## src/rtl/vga_scan.sv

```systemverilog
// Parametrised VGA timing generator with frame-buffer scan-out.
// Optional colour-bar test pattern: define VGA_SCAN_TESTPAT_EN.
module vga_scan #(
  parameter int H_ACTIVE = 640,
  parameter int H_FP     = 16,
  parameter int H_SYNC   = 96,
  parameter int H_BP     = 48,
  parameter int V_ACTIVE = 480,
  parameter int V_FP     = 10,
  parameter int V_SYNC   = 2,
  parameter int V_BP     = 33,
  parameter int HS_POL   = 0,
  parameter int VS_POL   = 0,
  parameter int CNT_W    = 10,
  parameter int ADDR_W   = 19,
  parameter int COLOR_W  = 4,
  parameter int RD_LAT   = 1,
  parameter int SCALE    = 1
) (
  input  logic                 clk25,
  input  logic                 reset,
  output logic [ADDR_W-1:0]    frame_addr,
  input  logic [3*COLOR_W-1:0] frame_pixel,
  output logic [COLOR_W-1:0]   vga_red,
  output logic [COLOR_W-1:0]   vga_green,
  output logic [COLOR_W-1:0]   vga_blue,
  output logic                 vga_hsync,
  output logic                 vga_vsync,
  output logic                 vga_blank,
  output logic                 frame_start
`ifdef VGA_SCAN_TESTPAT_EN
  ,
  input  logic                 test_en
`endif
);

  localparam int H_TOTAL =
    H_ACTIVE + H_FP + H_SYNC + H_BP;
  localparam int V_TOTAL =
    V_ACTIVE + V_FP + V_SYNC + V_BP;
  localparam int BUF_W = H_ACTIVE / SCALE;
  localparam int BUF_H =
    (V_ACTIVE + SCALE - 1) / SCALE;
  localparam longint BUF_SIZE =
    longint'(BUF_W) * longint'(BUF_H);
  localparam longint CNT_MAX =
    longint'(1) << CNT_W;
  localparam longint ADDR_MAX =
    longint'(1) << ADDR_W;

  localparam logic [CNT_W-1:0] H_LAST =
    CNT_W'(H_TOTAL - 1);
  localparam logic [CNT_W-1:0] V_LAST =
    CNT_W'(V_TOTAL - 1);
  localparam logic [ADDR_W-1:0] ROW_STEP =
    ADDR_W'(BUF_W);
  localparam logic HS_ACT = 1'(HS_POL);
  localparam logic VS_ACT = 1'(VS_POL);

  if (longint'(H_TOTAL) > CNT_MAX) begin : g_bad_h
    $error("H_TOTAL exceeds counter range");
  end
  if (longint'(V_TOTAL) > CNT_MAX) begin : g_bad_v
    $error("V_TOTAL exceeds counter range");
  end
  if (BUF_SIZE > ADDR_MAX) begin : g_bad_a
    $error("frame buffer exceeds address range");
  end
  if (RD_LAT < 0 || RD_LAT > 4) begin : g_bad_l
    $error("RD_LAT must be 0..4");
  end
  if (SCALE != 1 && SCALE != 2) begin : g_bad_s
    $error("SCALE must be 1 or 2");
  end

  typedef struct packed {
    logic act;
    logic hs;
    logic vs;
    logic first;
  } tag_t;

  logic [CNT_W-1:0]  h;
  logic [CNT_W-1:0]  v;
  logic [CNT_W-1:0]  h_buf;
  logic [ADDR_W-1:0] row_base;
  int                h_i;
  int                v_i;
  logic              active0;
  logic              hs0;
  logic              vs0;
  logic              first0;
  tag_t              tag0;
  tag_t              tag_o;
  tag_t              pipe [RD_LAT+1];
  logic [3*COLOR_W-1:0] pix;

  assign h_i = int'(h);
  assign v_i = int'(v);

  assign active0 = (h_i < H_ACTIVE) &&
                   (v_i < V_ACTIVE);
  assign hs0 = (h_i >= H_ACTIVE + H_FP) &&
    (h_i < H_ACTIVE + H_FP + H_SYNC);
  assign vs0 = (v_i >= V_ACTIVE + V_FP) &&
    (v_i < V_ACTIVE + V_FP + V_SYNC);
  assign first0 = (h == '0) && (v == '0);
  assign tag0 = {active0, hs0, vs0, first0};
  assign h_buf = (SCALE == 2) ? (h >> 1) : h;
  assign tag_o = pipe[RD_LAT];

  always_ff @(posedge clk25 or posedge reset) begin
    if (reset) begin
      h <= '0;
      v <= '0;
    end else if (h == H_LAST) begin
      h <= '0;
      if (v == V_LAST) v <= '0;
      else v <= v + CNT_W'(1);
    end else begin
      h <= h + CNT_W'(1);
    end
  end

  // With SCALE=2 each buffer row is scanned on two lines,
  // so the base only steps after odd lines.
  always_ff @(posedge clk25 or posedge reset) begin
    if (reset) begin
      row_base <= '0;
    end else if (h == H_LAST) begin
      if (v == V_LAST)
        row_base <= '0;
      else if (v_i < V_ACTIVE &&
               (SCALE == 1 || v[0]))
        row_base <= row_base + ROW_STEP;
    end
  end

  always_ff @(posedge clk25 or posedge reset) begin
    if (reset)
      frame_addr <= '0;
    else if (active0)
      frame_addr <= row_base + ADDR_W'(h_buf);
    else
      frame_addr <= '0;
  end

  always_ff @(posedge clk25 or posedge reset) begin
    if (reset) begin
      for (int i = 0; i <= RD_LAT; i++)
        pipe[i] <= '0;
    end else begin
      pipe[0] <= tag0;
      for (int i = 1; i <= RD_LAT; i++)
        pipe[i] <= pipe[i-1];
    end
  end

`ifdef VGA_SCAN_TESTPAT_EN
  logic [2:0] bar0;
  logic [2:0] bar_o;
  logic [2:0] bar_pipe [RD_LAT+1];

  // Bar b = h*8/H_ACTIVE, as threshold compares.
  always_comb begin
    bar0 = '0;
    for (int k = 1; k < 8; k++)
      if (h_i * 8 >= k * H_ACTIVE)
        bar0 = 3'(k);
  end

  always_ff @(posedge clk25 or posedge reset) begin
    if (reset) begin
      for (int i = 0; i <= RD_LAT; i++)
        bar_pipe[i] <= '0;
    end else begin
      bar_pipe[0] <= bar0;
      for (int i = 1; i <= RD_LAT; i++)
        bar_pipe[i] <= bar_pipe[i-1];
    end
  end

  assign bar_o = bar_pipe[RD_LAT];

  always_comb begin
    pix = frame_pixel;
    if (test_en)
      pix = {{COLOR_W{bar_o[2]}},
             {COLOR_W{bar_o[1]}},
             {COLOR_W{bar_o[0]}}};
  end
`else
  always_comb begin
    pix = frame_pixel;
  end
`endif

  always_ff @(posedge clk25 or posedge reset) begin
    if (reset) begin
      vga_red     <= '0;
      vga_green   <= '0;
      vga_blue    <= '0;
      vga_hsync   <= ~HS_ACT;
      vga_vsync   <= ~VS_ACT;
      vga_blank   <= 1'b1;
      frame_start <= 1'b0;
    end else begin
      if (tag_o.act)
        {vga_red, vga_green, vga_blue} <= pix;
      else
        {vga_red, vga_green, vga_blue} <= '0;
      vga_hsync   <= tag_o.hs ? HS_ACT : ~HS_ACT;
      vga_vsync   <= tag_o.vs ? VS_ACT : ~VS_ACT;
      vga_blank   <= ~tag_o.act;
      frame_start <= tag_o.first;
    end
  end

endmodule
```

## config.mk

```make
export PLATFORM = ihp-sg13g2
export DESIGN_NAME = vga_scan
export DESIGN_NICKNAME = d
export VERILOG_FILES = /design/src/rtl/vga_scan.sv
export SDC_FILE = /design/constraint.sdc
export NUM_CORES = 1
export LEC_CHECK = 0
export ABC_AREA = 1
export BUFFER_PORTS_ARGS = -buffer_cell sg13g2_buf_2
export CORE_MARGIN = 30
export CORE_UTILIZATION = 47
export CTS_BUF_LIST = sg13g2_buf_8
export DETAILED_ROUTE_END_ITERATION = 12
export PLACE_DENSITY = 0.81
export RECOVER_POWER = 25
export SYNTH_ARGS = -nofsm -noshare
export SYNTH_HDL_FRONTEND = slang
export SYNTH_SLANG_ARGS = --single-unit
export TNS_END_PERCENT = 1
```

## constraint.sdc

```tcl
create_clock -name clk25 -period 4.45 [get_ports clk25]
set_input_delay 0.6675 -clock clk25 [delete_from_list [all_inputs] [get_ports clk25]]
set_output_delay 0.6675 -clock clk25 [all_outputs]
set_load 0.01 [all_outputs]
```

==> reports/qor_table.md <==
| Quantity | Reported |
|---|---|
| Ports | 49 |
| Half-perimeter wire length after detailed placement | 7709 µm |
| Post-route clock skew | 0.006379 ns |
| Clock latency on the worst-skew pair | 0.23 ns |
| Area delta synth->final | 14.79% |
| Initial antenna violation count | 0 |
| Number of cells on the worst reg-to-reg path | 9 |
| Time the worst path needs with I/O delays and setup | 1.569 ns |
| Setup repair after global routing missed its margin | no |
| Seq/Total Area, Yosys | 61.14% |
| Final weighted congestion in routability-driven placement | 0.5488 |
| Final TNS setup | 0 ns |
| Global-route wire length before repair | 15600 µm |
| Number of global-route vias before repair | 2496 |
| CTS tree | done |
| Most numerous cell types in the synthesized netlist | 79 x sg13g2_nand2_1, 75 x sg13g2_dfrbpq_1, 54 x sg13g2_inv_1 |
| Worst hold-check slack | 0.1921 ns |
| Clk slew on worst S/H paths | 0.03 ns |
| Cell type with the largest total area after synthesis | sg13g2_dfrbpq_1 |
| Max-capacitance violation count | 0 |
| Kind of critical path | reg -> reg |
| Worst supply voltage drop on vdd | 0.003133 V |
| Number of max-fanout violations in the final report | 1 |
| Max H-tree Level | 4 |
| F_max | 0.6374 GHz |
| Predominant post-synthesis flop cell | sg13g2_dfrbpq_1 |
| Worst R2R End | row_base[11]$_DFFE_PP0P_ |
| Gate Count Post-Synth | 359 |
| Overall power | 1.376 mW |
| Remaining antenna violation count | 0 |
| Violations in the final reports | max-fanout violations |
| Number of failing setup endpoints in the final timing report | 0 |
| Post-place setup slack | 2.721 ns |
| Hold-fix buffer count after cts | 0 |
| Power per standard cell area | 199.5 nW/µm² |
| Share of final-layout standard cells stronger than drive strength 1 | 16.55% |
| Average routed wire per standard cell | 22.13 µm |
| Reg-to-reg slack, setup | 2.88 ns |
| Arrival time at the worst endpoint | 1.65 ns |
| Die area | 29960 µm² |
| Final net count | 452 |
| Worst setup endpoint | row_base[11]$_DFFE_PP0P_ |
| Area of the mapped netlist | 6009 µm² |
| Overall die height | 173.1 µm |
| Number of register bits inferred by synthesis | 75 |
| Final Cycle Share | 35.25% |
| Starting Density | 48.60% |
| Least-Margin Pin Slew | 0.2609 ns |
| Fin. max-slew vios | 0 |
| Detailed router's first-iteration violation count | 95 |
| Crit path from | h[0]$_DFF_PP0_ |
| Number of antenna repair diodes | 0 |
| Number of warnings printed during yosys synthesis | 1 |
| Longest Clk Path Bufs | 2 |
| Num rows | 29 |
| Final Routed Wirelength | 9761 µm |
| FF-to-FF Start | h[0]$_DFF_PP0_ |
| Total clock buffers created by CTS | 17 |
| Number of unique standard cell types used by synthesis | 26 |
| Worst slew slack as a fraction of its limit | 89.60% |
| Synthesized net count | 373 |
| Crit end category | flop |
| Avg Vias per Cell | 5.612 |
| Number of iterations in the first detailed-routing pass | 4 |
| Number of remaining DRC errors | 0 |
| Largest driver fanout on the critical path | 8 |
| Run status | finished, violations left |
| Final-layout fill cell count | 666 |
| Top post-synthesis cells by area | sg13g2_dfrbpq_1 61%, sg13g2_nand2_1 9.5%, sg13g2_inv_1 4.9% |
| Per-instance average area after synthesis | 16.74 µm² |
| Library cell used as clock root buffer | sg13g2_buf_8 |
| Total global routing overflow | 0 |
| Most common cell in the netlist | sg13g2_nand2_1 |
| Clock sink count | 75 |
| Post_cts resized | 0 |
| Core area | 12370 µm² |
| Kind of path behind the tightest hold check | reg -> reg |
| Number of port buffers | 48 |
| Setup ws final | 2.881 ns |
| LEAKAGE | 380.7 nW |
| Count of endpoints failing hold in the final timing report | 0 |
| Required time at the worst-slack endpoint | 4.54 ns |
| Die Width | 173.1 µm |
| Startpoint type of the worst setup path | flop |
| Largest net degree at the start of global routing | 17 |
| Overall via count from detail_route | 2475 |
| Number of buffers inserted to repair setup after CTS | 0 |
| Well-Tap Cells | 0 |
| Portion of synthesized cell area occupied by the leading cell type | 61.14% |
| Overall fraction of global-route tracks in use | 4.537% |
## critical path: stages (launching register included)
cell	delay [ns]
sg13g2_dfrbpq_1	0.19
sg13g2_nand2_1	0.10
sg13g2_nor2_1	0.11
sg13g2_nand2_1	0.11
sg13g2_nor2_1	0.12
sg13g2_nand2_1	0.17
sg13g2_buf_1	0.24
sg13g2_nor2_2	0.20
sg13g2_nand3_1	0.12
sg13g2_o21ai_1	0.07
## cell type report
| class | instances | area, µm² | area share, % |
|---|---|---|---|
| multi-input combinational | 223 | 1921 | 27.85 |
| timing repair buffer | 65 | 555.2 | 8.048 |
| clock inverter | 5 | 27.22 | 0.3945 |
| clock buffer | 17 | 401.0 | 5.813 |
| sequential | 75 | 3674 | 53.26 |
| inverter | 56 | 319.3 | 4.629 |
## how the worst min path moves through the flow
stage	from	end	slack (ns)	cells past startpoint
4_1_cts	pipe[4]$_DFF_PP0_	pipe[0]$_DFF_PP0_	0.19	0
3_5_place_dp	pipe[7]$_DFF_PP0_	pipe[3]$_DFF_PP0_	0.18	0
2_1_floorplan	pipe[0]$_DFF_PP0_	frame_start$_DFF_PP0_	0.18	0
3_3_place_gp	pipe[7]$_DFF_PP0_	pipe[3]$_DFF_PP0_	0.18	0
5_1_grt	pipe[4]$_DFF_PP0_	pipe[0]$_DFF_PP0_	0.19	0
6_report	pipe[4]$_DFF_PP0_	pipe[0]$_DFF_PP0_	0.19	0
## logic make-up (layout without fill, tap and decap cells)
logic type | Yosys count | after routing | share of synthesized area [%]
buf+inv | 61 | 143 | 6.522
simple gates | 181 | 181 | 25.03
compound gates | 32 | 32 | 4.891
xor+xnor | 10 | 10 | 2.415
flops | 75 | 75 | 61.14
## where the power goes
part           switching [mW]  total (mW)  internal, mW
logic                  0.0137      0.0216       0.00788
registers            0.000739       0.905         0.904
clock network           0.169       0.450         0.281
total                   0.184        1.38          1.19
## cell usage in the layout, fill, tap and decap left out
| master | count |
|---|---|
| sg13g2_nand4_1 | 4 |
| sg13g2_o21ai_1 | 12 |
| sg13g2_nor3_1 | 11 |
| sg13g2_and2_1 | 2 |
| sg13g2_xor2_1 | 1 |
| sg13g2_xnor2_1 | 9 |
| sg13g2_nand2b_1 | 3 |
| sg13g2_nand2_1 | 82 |
| sg13g2_dfrbpq_1 | 75 |
| sg13g2_buf_8 | 17 |
| sg13g2_nor2_1 | 28 |
| sg13g2_nand3_1 | 29 |
| sg13g2_inv_8 | 1 |
| sg13g2_a21oi_1 | 19 |
| sg13g2_a21o_1 | 1 |
| sg13g2_buf_2 | 46 |
| sg13g2_nor2_2 | 5 |
| sg13g2_nor4_1 | 2 |
| sg13g2_inv_1 | 59 |
| sg13g2_nor2b_1 | 11 |
| sg13g2_nor4_2 | 1 |
| sg13g2_inv_2 | 1 |
| sg13g2_nand3b_1 | 1 |
| sg13g2_buf_1 | 19 |
| sg13g2_nand2_2 | 2 |
## sequential cells by signal, indices dropped and copies added (netlist names)
| name | count |
|---|---|
| row_base | 12 |
| vga_hsync | 1 |
| pipe | 8 |
| frame_start | 1 |
| vga_red | 4 |
| frame_addr | 19 |
| vga_blank | 1 |
| h | 10 |
| vga_vsync | 1 |
| vga_green | 4 |
| vga_blue | 4 |
| v | 10 |
## stage by stage
stage	utilization [%]	cell area (µm²)	std cells
after floorplan	-	6009	359
final	55.79	6898	441
after global placement	52.53	6496	419
after global routing	55.79	6898	441
after detailed placement	52.53	6496	419
after CTS	55.99	6924	441
## per-layer routing
layer,GRT usage [%],vias to the layer above,wire (µm)
Metal2,11.19,1062,5123
Metal3,7.367,54,4378
Metal4,0,0,259
Metal5,0,-,0
Metal1,-,1359,-
(Power assumes the default switching activity.)
